### src/rtl/instruction_fetch_if.sv
// Instruction-fetch bus: pipeline control in, program-memory read port and
// IF/ID-facing outputs. master = fetch unit, slave = pipeline/memory side.
interface instruction_fetch_if #(
  parameter int unsigned ADDR_WIDTH = 14
);
  logic                  stall;
  logic                  redirect;
  logic [ADDR_WIDTH-1:0] redirect_addr;
  logic                  halt;
  logic [ADDR_WIDTH-1:0] pmem_addr;
  logic [31:0]           pmem_data;
  logic [31:0]           instruction_out;
  logic [ADDR_WIDTH-1:0] return_addr_out;
  logic                  fetch_valid;
  logic                  halted;

  modport master (
    input  stall, redirect, redirect_addr, halt, pmem_data,
    output pmem_addr, instruction_out, return_addr_out, fetch_valid, halted
  );

  modport slave (
    output stall, redirect, redirect_addr, halt, pmem_data,
    input  pmem_addr, instruction_out, return_addr_out, fetch_valid, halted
  );
endinterface

### src/rtl/instruction_fetch.sv
// Instruction fetch stage: owns the PC, drives the synchronous program-memory
// read port and presents instruction/return address to the IF/ID register.
//
// state     | meaning
// ----------+----------------------------------------------------------
// ST_BOOT   | first cycle after reset, fetching RESET_VECTOR
// ST_RUN    | fetching sequentially, honouring stall and redirect
// ST_HALTED | decode saw HALT; emit NOP until a redirect arrives
module instruction_fetch #(
  parameter int unsigned             ADDR_WIDTH   = 14,
  parameter logic [ADDR_WIDTH-1:0]   RESET_VECTOR = '0,
  parameter logic [31:0]             NOP_WORD     = 32'h0000_0000
) (
  input logic                clock,
  input logic                nreset,
  instruction_fetch_if.master bus
);

  typedef enum logic [1:0] {
    ST_BOOT   = 2'd0,
    ST_RUN    = 2'd1,
    ST_HALTED = 2'd2
  } state_t;

  state_t                fsm;
  logic [ADDR_WIDTH-1:0] pc;
  logic [ADDR_WIDTH-1:0] if_addr;
  logic                  if_valid;
  logic                  halted_q;
  logic                  fetch_ok;

  // Re-reading if_addr while stalled keeps pmem_data stable for the held word.
  always_comb begin
    bus.pmem_addr = pc;
    if (bus.redirect)
      bus.pmem_addr = bus.redirect_addr;
    else if (bus.stall && if_valid)
      bus.pmem_addr = if_addr;
  end

  assign fetch_ok            = if_valid & ~bus.redirect;
  assign bus.instruction_out = fetch_ok ? bus.pmem_data : NOP_WORD;
  assign bus.fetch_valid     = fetch_ok;
  assign bus.return_addr_out = if_addr + 1'b1;
  assign bus.halted          = halted_q;

  always_ff @(posedge clock or negedge nreset) begin
    if (!nreset) begin
      fsm      <= ST_BOOT;
      pc       <= RESET_VECTOR;
      if_addr  <= '0;
      if_valid <= 1'b0;
      halted_q <= 1'b0;
    end else if (bus.redirect) begin
      pc       <= bus.redirect_addr + 1'b1;
      if_addr  <= bus.redirect_addr;
      if_valid <= 1'b1;
      fsm      <= ST_RUN;
      halted_q <= 1'b0;
    end else begin
      case (fsm)
        ST_BOOT: begin
          pc       <= pc + 1'b1;
          if_addr  <= pc;
          if_valid <= 1'b1;
          fsm      <= ST_RUN;
        end
        ST_RUN: begin
          if (bus.halt) begin
            if_valid <= 1'b0;
            fsm      <= ST_HALTED;
            halted_q <= 1'b1;
          end else if (!bus.stall) begin
            pc       <= pc + 1'b1;
            if_addr  <= pc;
            if_valid <= 1'b1;
          end
        end
        ST_HALTED: begin
          if_valid <= 1'b0;
          halted_q <= 1'b1;
        end
        default: begin
          fsm      <= ST_BOOT;
          if_valid <= 1'b0;
          halted_q <= 1'b0;
        end
      endcase
    end
  end

endmodule
### src/flat_wrapper.sv
// flat-port wrapper written by rule: the top's interface ports become plain ports
module instruction_fetch_flat 
#(
  parameter int unsigned             ADDR_WIDTH   = 14,
  parameter logic [ADDR_WIDTH-1:0]   RESET_VECTOR = '0,
  parameter logic [31:0]             NOP_WORD     = 32'h0000_0000
)
  (clock, nreset, bus_stall, bus_redirect, bus_redirect_addr, bus_halt, bus_pmem_data, bus_pmem_addr, bus_instruction_out, bus_return_addr_out, bus_fetch_valid, bus_halted);
  instruction_fetch_if #(.ADDR_WIDTH(ADDR_WIDTH)) bus_i ();
  input logic clock;
  input logic nreset;
  input wire logic [$bits(bus_i.stall)-1:0] bus_stall;
  input wire logic [$bits(bus_i.redirect)-1:0] bus_redirect;
  input wire logic [$bits(bus_i.redirect_addr)-1:0] bus_redirect_addr;
  input wire logic [$bits(bus_i.halt)-1:0] bus_halt;
  input wire logic [$bits(bus_i.pmem_data)-1:0] bus_pmem_data;
  output wire logic [$bits(bus_i.pmem_addr)-1:0] bus_pmem_addr;
  output wire logic [$bits(bus_i.instruction_out)-1:0] bus_instruction_out;
  output wire logic [$bits(bus_i.return_addr_out)-1:0] bus_return_addr_out;
  output wire logic [$bits(bus_i.fetch_valid)-1:0] bus_fetch_valid;
  output wire logic [$bits(bus_i.halted)-1:0] bus_halted;
  assign bus_i.stall = bus_stall;
  assign bus_i.redirect = bus_redirect;
  assign bus_i.redirect_addr = bus_redirect_addr;
  assign bus_i.halt = bus_halt;
  assign bus_i.pmem_data = bus_pmem_data;
  assign bus_pmem_addr = bus_i.pmem_addr;
  assign bus_instruction_out = bus_i.instruction_out;
  assign bus_return_addr_out = bus_i.return_addr_out;
  assign bus_fetch_valid = bus_i.fetch_valid;
  assign bus_halted = bus_i.halted;
  instruction_fetch #(.ADDR_WIDTH(ADDR_WIDTH), .RESET_VECTOR(RESET_VECTOR), .NOP_WORD(NOP_WORD)) u_core (.clock(clock), .nreset(nreset), .bus(bus_i));
endmodule
### config.mk
export PLATFORM = ihp-sg13g2
export DESIGN_NAME = instruction_fetch_flat
export DESIGN_NICKNAME = d
export VERILOG_FILES = /design/src/rtl/instruction_fetch_if.sv /design/src/rtl/instruction_fetch.sv /design/src/flat_wrapper.sv
export SDC_FILE = /design/constraint.sdc
export NUM_CORES = 1
export LEC_CHECK = 0
export BUFFER_PORTS_ARGS = -buffer_cell sg13g2_buf_4
export CAP_MARGIN = 20
export CORE_MARGIN = 35
export CORE_UTILIZATION = 51
export DETAILED_ROUTE_END_ITERATION = 8
export GPL_ROUTABILITY_DRIVEN = 0
export GPL_TIMING_DRIVEN = 1
export PLACE_DENSITY = 0.79
export SKIP_CTS_REPAIR_TIMING = 1
export SYNTH_ARGS = -nofsm -noshare
export SYNTH_HDL_FRONTEND = slang
export SYNTH_SLANG_ARGS = --single-unit
### constraint.sdc
create_clock -name clock -period 1.86 [get_ports clock]
set_input_delay 0.465 -clock clock [delete_from_list [all_inputs] [get_ports clock]]
set_output_delay 0.465 -clock clock [all_outputs]
set_load 0.02 [all_outputs]
==> impl_metrics.tcl, run 1 <==
set metrics [dict create \
    r2r-start "u_core.pc[0]$_DFFE_PN0P_" \
    nNetsFinal 504 \
    synthCells 304 \
    clk_latency_ns 0.21 \
    drv_fanout 0 \
    synth_seq_cells 32 \
    syn_nets 355 \
    status "complete, no violations" \
    routedWlPerCell_um 29.8 \
    maxSlewHeadroom 0.876 \
    crit_chain "and4_2, nand4_1, buf_2, nor3_2, and2_2, buf_1, nand2_1, xnor2_1, buf_4" \
    start_util 0.533 \
    ios 113 \
    cts_num_sinks 32 \
    port_buffers 112 \
    max_cap_viol_count 0 \
    grt_pass1_vias 2572 \
    routed_wl_mm 13.5 \
    synth.most_common_cell "mux2_1" \
    track_usage 0.0647 \
    yosys-top-cells-area "dfrbpq_1, mux2_1, xnor2_1" \
    rows 24 \
    drtIter0Drc 169 \
    grt_overflow 0 \
    wl_metal2_mm 6.51 \
    cts_buffer_depth 2 \
    hold_violations 0 \
    critPathLaunchType "flip-flop" \
    netlist_top_cells_count "mux2_1, and2_1, dfrbpq_1" \
    dr.pass1.iters 4 \
    r2r_end "u_core.pc[11]$_DFFE_PN0P_" \
    finalSetupViolCount 0 \
    crit_path_top_delay_cell "and4_2" \
    wl_metal4_um 244 \
    hold_depth 2 \
    ys_warn_count 1 \
    slowest_delay_ns 0.20 \
    clkTransAtPathRegs_ns 0.04 \
    die_width_um 164 \
    diodes 0 \
    ys.flop_type "dfrbpq_1" \
    dieHeight_um 164 \
    fin_skew_ns 0.00282 \
    cts_tree "built" \
    dr_wl_metal3_mm 6.67 \
    worstPathMaxFanout 3 \
    ys_seq_area_frac 0.344 \
    dp.final_hpwl_mm 11.5 \
    synth.distinct_cells 26 \
    yosysTopAreaCell "dfrbpq_1" \
    arrival_ns 1.39 \
    reg2reg_slack_ns 0.49 \
    power.leakage_nw 184 \
    cp-end-kind "output port" \
    vias_per_cell 5.76 \
    die-area_um2 27100 \
    holdCritStartpoint "u_core.pc[12]$_DFFE_PN0P_" \
    reg2reg_depth 7 \
    h-tree-depth 3 \
    finalMaxSlewViolations 0 \
    min_path_type "flip-flop to flip-flop" \
    crit_type "flip-flop to output port" \
    fmaxAchievable_mhz 539 \
    drive_gt1_frac 0.290 \
    fin_crit_ns 1.85 \
    detail-route-antenna-nets 0 \
    p_total_mw 2.16 \
    grt_pass1_wl_mm 19.3 \
    max-vdd-ir-drop_uv 2940 \
    cp_top_family "simple AND/OR/NAND/NOR gates" \
    route.detailed.drc 0 \
    pwr_density_cell_nw_per_um2 333 \
    dr_total_vias 2600 \
    cts_root_buf "buf_4" \
    synth_area_um2 4550 \
    syn_to_final_growth_pct 42.4 \
    hold_path_end "u_core.if_addr[12]$_DFFE_PN0P_" \
    rsz0062_at_grt "true" \
    grt_max_degree 9 \
    synth.top_cell.area_share 0.344 \
    tap_cells 0 \
    path_buf_inv 3 \
    antenna_found_initial 0 \
    avgSynthCellArea_um2 15.0 \
    worstMarginPinSlew_ns 0.310 \
    post-route-util 0.760 \
    crit_required_ns 1.39 \
    finalCritPeriodShare 0.997 \
    numCtsBuffers 9 \
    design.core.area_um2 8530 \
]
routing by layer:
| layer | global-route usage | share of wire | up-vias |
|---|---|---|---|
| Metal3 | 0.113 | 0.50 | 53 |
| Metal5 | 0 | 0.0019 | - |
| Metal2 | 0.149 | 0.48 | 1199 |
| Metal4 | 0 | 0.018 | 3 |
| Metal1 | - | - | 1345 |
tightest hold or removal path, stage by stage (launching register included):
cell and delay, ns:
dfrbpq_1 0.21, nand2_1 0.05, a22oi_1 0.05
registers in the layout, summed over array words and instances (netlist names):
register,flops
u_core.if_valid,1
u_core.pc,14
u_core.if_addr,14
u_core.bus.halted,1
u_core.fsm,2
where the power goes:
part           internal (mW)  total, mW  switching (mW)
registers               1.02       1.09          0.0643
logic                  0.386      0.736           0.350
clock network          0.177      0.337           0.160
total                   1.59       2.16           0.575
final cells by class:
class	count	area, um2
Sequential cell	32	1570
Clock buffer	9	131
Inverter	8	43.5
Timing Repair Buffer	158	1970
Fill cell	376	2050
Multi-Input combinational cell	244	2770
how the worst max path moves through the flow:
stage / slack [ns] / cells after the start / end / startpoint
global route: -0.10 / 8 / bus_return_addr_out[13] / u_core.if_addr[1]$_DFFE_PN0P_
floorplan: 0.16 / 5 / bus_pmem_addr[10] / bus_stall
CTS: -0.15 / 7 / bus_return_addr_out[13] / u_core.if_addr[2]$_DFFE_PN0P_
detailed placement: 0.09 / 7 / bus_return_addr_out[13] / u_core.if_addr[2]$_DFFE_PN0P_
global placement: 0.13 / 7 / bus_return_addr_out[13] / u_core.if_addr[2]$_DFFE_PN0P_
finish: 0.005 / 9 / bus_return_addr_out[12] / u_core.if_addr[3]$_DFFE_PN0P_
per-stage QoR:
stage               setup TNS, ns  cell area (um2)  hold WS (ns)  cells  setup WS [ns]
CTS                        -0.254             6420         0.335    443         -0.149
floorplan                       0             4550         0.301    304          0.163
detailed placement              0             6290         0.321    434         0.0860
global placement                0             6290         0.326    434          0.130
global route               -0.240             6480         0.356    451         -0.102
finish                          0             6480         0.340    451        0.00521
cell usage in the layout (no fill, tap or decap), drive strengths merged, types with 4 or more instances in the layout:
master,Yosys,layout
nand2b,4,4
xor2,16,16
mux2,43,43
dfrbpq,32,32
nand3,8,8
xnor2,23,23
a21oi,16,16
nand4,12,12
nor2,23,23
and2,36,36
nor2b,4,4
o21ai,19,19
nand2,30,30
buf,20,167
inv,8,8
kinds of logic after synthesis:
group,count (synthesis),share of synthesized area
xor+xnor,39,0.124
flops,32,0.344
mux,43,0.172
compound gates,39,0.0797
simple gates,123,0.233
buf+inv,28,0.0462
No activity file was read; power rests on OpenSTA's default activity.
==> inputs of run 2 (changes only) <==
--- a/config.mk
+++ b/config.mk
@@ -14,5 +14,7 @@
 export GPL_TIMING_DRIVEN = 1
 export PLACE_DENSITY = 0.79
+export SETUP_SLACK_MARGIN = 0.2
 export SKIP_CTS_REPAIR_TIMING = 1
+export SKIP_LAST_GASP = 1
 export SYNTH_ARGS = -nofsm -noshare
 export SYNTH_HDL_FRONTEND = slang
==> constraint.sdc (replaced) <==
create_clock -name clock -period 1.86 [get_ports clock]
set_input_delay 0 -clock clock [delete_from_list [all_inputs] [get_ports clock]]
set_output_delay 0 -clock clock [all_outputs]
set_load 0.02 [all_outputs]
==> impl_metrics.tcl, run 2 (synthesis gave the netlist of run 1 again) <==
set metrics [dict create \
    crit_chain "and4_2, nand4_1, buf_4, nor3_2, and2_2, nand3_1, xnor2_1, buf_4" \
    ios 113 \
    maxSlewHeadroom 0.856 \
    dr.pass1.iters 4 \
    pwr_density_cell_nw_per_um2 331 \
    nNetsFinal 499 \
    rows 24 \
    max-vdd-ir-drop_uv 2760 \
    crit_required_ns 1.86 \
    finalMaxSlewViolations 0 \
    finalSetupViolCount 0 \
    grt_pass1_wl_mm 19.3 \
    reg2reg_depth 7 \
    die_width_um 164 \
    path_buf_inv 2 \
    grt_overflow 0 \
    wl_metal2_mm 6.47 \
    crit_cells 8 \
    crit_type "flip-flop to output port" \
    crit_path_top_delay_cell "dfrbpq_1" \
    p_total_mw 2.16 \
    h-tree-depth 3 \
    fin_crit_ns 1.53 \
    tap_cells 0 \
    final_common_cell "buf_4" \
    routedWlPerCell_um 30.2 \
    cts_buffer_depth 2 \
    start_util 0.533 \
    diodes 0 \
    dieHeight_um 164 \
    hold_violations 0 \
    clkTransAtPathRegs_ns 0.04 \
    cp-end-kind "output port" \
    vias_per_cell 5.71 \
    status "complete, no violations" \
    finalSetupTns_ns 0 \
    route.detailed.drc 0 \
    slowest_delay_ns 0.24 \
    fin_skew_ns 0.00355 \
    rsz0062_at_grt "false" \
    dr_total_vias 2546 \
    numCtsBuffers 9 \
    final_cell_mix "buf_4, mux2_1, and2_1" \
    syn_to_final_growth_pct 43.2 \
    arrival_ns 1.53 \
    worstMarginPinSlew_ns 0.361 \
    antenna_found_initial 0 \
    dr_wl_metal3_mm 6.80 \
    finalCritPeriodShare 0.825 \
    cts_tree "built" \
    fmaxAchievable_mhz 652 \
    die-area_um2 27100 \
    drtIter0Drc 116 \
    cp_top_family "simple AND/OR/NAND/NOR gates" \
    design.core.area_um2 8530 \
    power.leakage_nw 183 \
    max_cap_viol_count 0 \
    port_buffers 112 \
    cts_root_buf "buf_4" \
    crit_top_cell "buf_4" \
    wl_metal4_um 219 \
    dp.final_hpwl_mm 11.6 \
    hold_slack_ns 0.0124 \
    worstPathMaxFanout 6 \
    critPathLaunchType "flip-flop" \
    track_usage 0.0654 \
    grt_max_degree 9 \
    hold_depth 3 \
    drv_fanout 0 \
    detail-route-antenna-nets 0 \
    top_regs "u_core.if_addr: 14 flops, u_core.pc: 14 flops, u_core.fsm: 2 flops" \
    fin_ws_ns 0.325 \
    min_path_type "primary input to flip-flop" \
    clk_latency_ns 0.22 \
    cts_num_sinks 32 \
    grt_pass1_vias 2593 \
    routed_wl_mm 13.5 \
    drive_gt1_frac 0.287 \
    dp_slack_ns 0.411 \
]
-- run 2: changes by cell type in the layout (fill, tap and decap cells not counted), sizes merged --
cell / change
buf: -13
dlygate4sd3: +8
-- run 2: through the flow --
step	cells	utilization	cell area (um2)
after global routing	446	0.764	6520
final	446	0.764	6520
after global placement	427	0.731	6240
after floorplan	304	-	4550
after detailed placement	427	0.731	6240
after CTS	436	0.746	6370
-- run 2: routing by layer --
layer,share of wire,global-route usage
Metal2,0.48,0.149
Metal3,0.50,0.116
Metal4,0.016,0
Metal5,0,0
-- run 2: report_power, final --
part / switching (mW) / internal, mW / total, mW
Clock: 0.163 / 0.177 / 0.340
Combinational: 0.343 / 0.385 / 0.728
Sequential: 0.0699 / 1.02 / 1.09
Total: 0.576 / 1.58 / 2.16
-- run 2: path summary, 6_finish.rpt --
path | startpoint | to | slack (ns)
setup / recovery | u_core.if_addr[0]$_DFFE_PN0P_ | bus_return_addr_out[13] | 0.33
hold reg to reg | u_core.pc[12]$_DFFE_PN0P_ | u_core.if_addr[12]$_DFFE_PN0P_ | 0.34
setup reg to reg | u_core.pc[0]$_DFFE_PN0P_ | u_core.pc[11]$_DFFE_PN0P_ | 0.43
max in group asynchronous | nreset | u_core.if_addr[7]$_DFFE_PN0P_ | 1.05
min in group asynchronous | nreset | u_core.pc[3]$_DFFE_PN0P_ | 0.35
hold / removal | bus_redirect_addr[0] | u_core.if_addr[0]$_DFFE_PN0P_ | 0.01
-- run 2: layout make-up --
type / instances / area (um2)
flip-flops and latches: 32 / 1570
repair buffers: 153 / 2000
clock buffers: 9 / 131
fillers: 381 / 2010
inverters: 8 / 43.5
multi-input cells: 244 / 2770
-- run 2: tightest hold or removal path, stage by stage --
cell and delay (ns):
buf_4 0.07, inv_1 0.06, a22oi_1 0.07
==> inputs of run 3 (changes only) <==
- ABC_AREA: default -> 1
- CORE_UTILIZATION: 51 -> 50
- PLACE_DENSITY: 0.79 -> 0.8
- clock period: 1.86 -> 1.5 ns (I/O delays scaled with it)
==> impl_metrics.tcl, run 3 <==
set metrics [dict create \
    detail-route-antenna-nets 0 \
    fin_ws_ns -0.0220 \
    min_path_type "primary input to flip-flop" \
    ios 113 \
    diodes 0 \
    power.leakage_nw 163 \
    instances_no_fill 463 \
    holdCritStartpoint "bus_redirect" \
    synth.most_common_cell "nand2_1" \
    path_buf_inv 1 \
    ys_seq_area_frac 0.381 \
    dr.pass1.iters 4 \
    netlist_top_cells_count "nand2_1, o21ai_1, nor2b_1" \
    crit_type "flip-flop to output port" \
    worstPathMaxFanout 3 \
    die_width_um 161 \
    reg2reg_depth 10 \
    cts_root_buf "buf_4" \
    avgSynthCellArea_um2 13.2 \
    dp.final_hpwl_mm 10.7 \
    maxSlewHeadroom 0.895 \
    synth.distinct_cells 29 \
    finalSetupTns_ns -0.0231 \
    ys_warn_count 1 \
    critPathLaunchType "flip-flop" \
    slowest_delay_ns 0.19 \
    hold_violations 1 \
    p_total_mw 2.80 \
    dp.cells 436 \
    status "finished with violations" \
    routed_wl_mm 12.6 \
    finalMaxSlewViolations 0 \
    dr_total_vias 2533 \
    yosys-top-cells-area "dfrbpq_1, nand2_1, o21ai_1" \
    worstMarginPinSlew_ns 0.264 \
    route.detailed.drc 0 \
    hold_depth 3 \
    synth_area_um2 4120 \
    h-tree-depth 3 \
    rsz0062_at_grt "true" \
    syn_to_final_growth_pct 47.6 \
    pwr_density_cell_nw_per_um2 461 \
    crit_path_top_delay_cell "dfrbpq_2" \
    cp_top_family "simple AND/OR/NAND/NOR gates" \
    max_cap_viol_count 0 \
    fin_skew_ns 0.00610 \
    routedWlPerCell_um 27.2 \
    port_buffers 112 \
    nNetsFinal 516 \
    fin_crit_ns 1.52 \
    finalSetupViolCount 2 \
    fillers 364 \
    hold_path_end "u_core.fsm[0]$_DFFE_PN0P_" \
    cts_tree "built" \
    grt_max_degree 9 \
    fmaxAchievable_mhz 657 \
    final_common_cell "buf_4" \
    arrival_ns 1.52 \
    grt_pass1_wl_mm 17.7 \
    syn_nets 362 \
    cts_num_sinks 32 \
    yosysTopAreaCell "dfrbpq_1" \
    design.core.area_um2 7850 \
    cts_buffer_depth 2 \
    antenna_found_initial 0 \
    drv_fanout 0 \
    final_cell_mix "buf_4, nand2_1, o21ai_1" \
    crit_required_ns 1.50 \
    violations "negative hold slack, negative setup slack" \
    crit_chain "nand2_2, nor3_2, nand2_2, nor2_2, nand2_2, nor2b_2, nand2_2, nor2b_2, nand2_2, nor2b_2, nand2_2, xnor2_1, buf_4" \
    synthCells 311 \
    numCtsBuffers 9 \
    drtIter0Drc 185 \
    rows 23 \
    grt_pass1_vias 2407 \
    synth.top_cell.area_share 0.381 \
    ys.flop_type "dfrbpq_1" \
    clkTransAtPathRegs_ns 0.04 \
    crit_top_cell "nand2_2" \
    tap_cells 0 \
    track_usage 0.0630 \
    cp-end-kind "output port" \
    finalCritPeriodShare 1.01 \
    drive_gt1_frac 0.343 \
    reg2reg_slack_ns 0.05 \
    grt_overflow 0 \
    max-vdd-ir-drop_uv 7210 \
    synth_seq_cells 32 \
    die-area_um2 25800 \
    vias_per_cell 5.47 \
    top_regs "u_core.if_addr: 14 flops, u_core.pc: 14 flops, u_core.fsm: 2 flops" \
    clk_latency_ns 0.22 \
    hold_slack_ns -0.00423 \
    r2r_end "u_core.pc[12]$_DFFE_PN0P_" \
    start_util 0.525 \
    r2r-start "u_core.pc[0]$_DFFE_PN0P_" \
    dieHeight_um 161 \
]
run 3: cell types whose count changed after synthesis, moves of 22 or more:
cell,delta
mux2_1,-40
and2_1,-35
nand2_1,+30
nor2b_1,+29
inv_1,+23
o21ai_1,+22
run 3: power breakdown:
group | internal (mW) | switching [mW]
clock network | 0.219 | 0.197
logic | 0.450 | 0.506
registers | 1.36 | 0.0734
total | 2.03 | 0.777
run 3: logic make-up (layout without fill, tap and decap cells):
family / count (synthesis) / after routing / synth area share
AO/OA/AOI/OAI: 68 / 68 / 0.152
XOR/XNOR: 14 / 14 / 0.0494
buffers and inverters: 47 / 199 / 0.0930
flip-flops: 32 / 32 / 0.381
multiplexers: 1 / 1 / 0.00441
AND/OR/NAND/NOR: 149 / 149 / 0.321
run 3: tightest hold or removal path, cell delays in order:
cell and delay, ns:
buf_4 0.09, inv_8 0.04, nand2b_1 0.06
run 3: area by class of cell:
cell class,instances,area (um2),area share
clock buffer,9,131,0.0215
timing repair buffer,157,1980,0.327
inverter,33,194,0.0319
multi-input combinational,232,2190,0.361
sequential,32,1570,0.259
run 3: worst max path at each step:
stage                                    to  depth (start not counted)                     startpoint  slack [ns]
detailed placement  bus_return_addr_out[13]                         13  u_core.if_addr[0]$_DFFE_PN0P_        0.02
global placement    bus_return_addr_out[13]                         13  u_core.if_addr[0]$_DFFE_PN0P_        0.10
floorplan           bus_return_addr_out[13]                         12  u_core.if_addr[0]$_DFFE_PN0P_        0.28
global route        bus_return_addr_out[13]                         13  u_core.if_addr[1]$_DFFE_PN0P_       -0.15
CTS                 bus_return_addr_out[13]                         13  u_core.if_addr[0]$_DFFE_PN0P_       -0.23
finish              bus_return_addr_out[13]                         13  u_core.if_addr[1]$_DFFE_PN0P_       -0.02
run 3: layer usage:
layer   global-route usage  vias to the layer above  wire, um
Metal4                   0                        0       338
Metal1                   -                     1335         -
Metal5                   0                        -         0
Metal3              0.0904                       56      5000
Metal2               0.170                     1142      7270
run 3: per-stage QoR:
stage | area (um2) | worst slack, ns | util
2_1_floorplan | 4120 | 0.275 | -
5_1_grt | 6080 | -0.154 | 0.775
6_report | 6080 | -0.0220 | 0.775
3_5_place_dp | 5760 | 0.0245 | 0.734
3_3_place_gp | 5760 | 0.100 | 0.734
4_1_cts | 5890 | -0.226 | 0.750
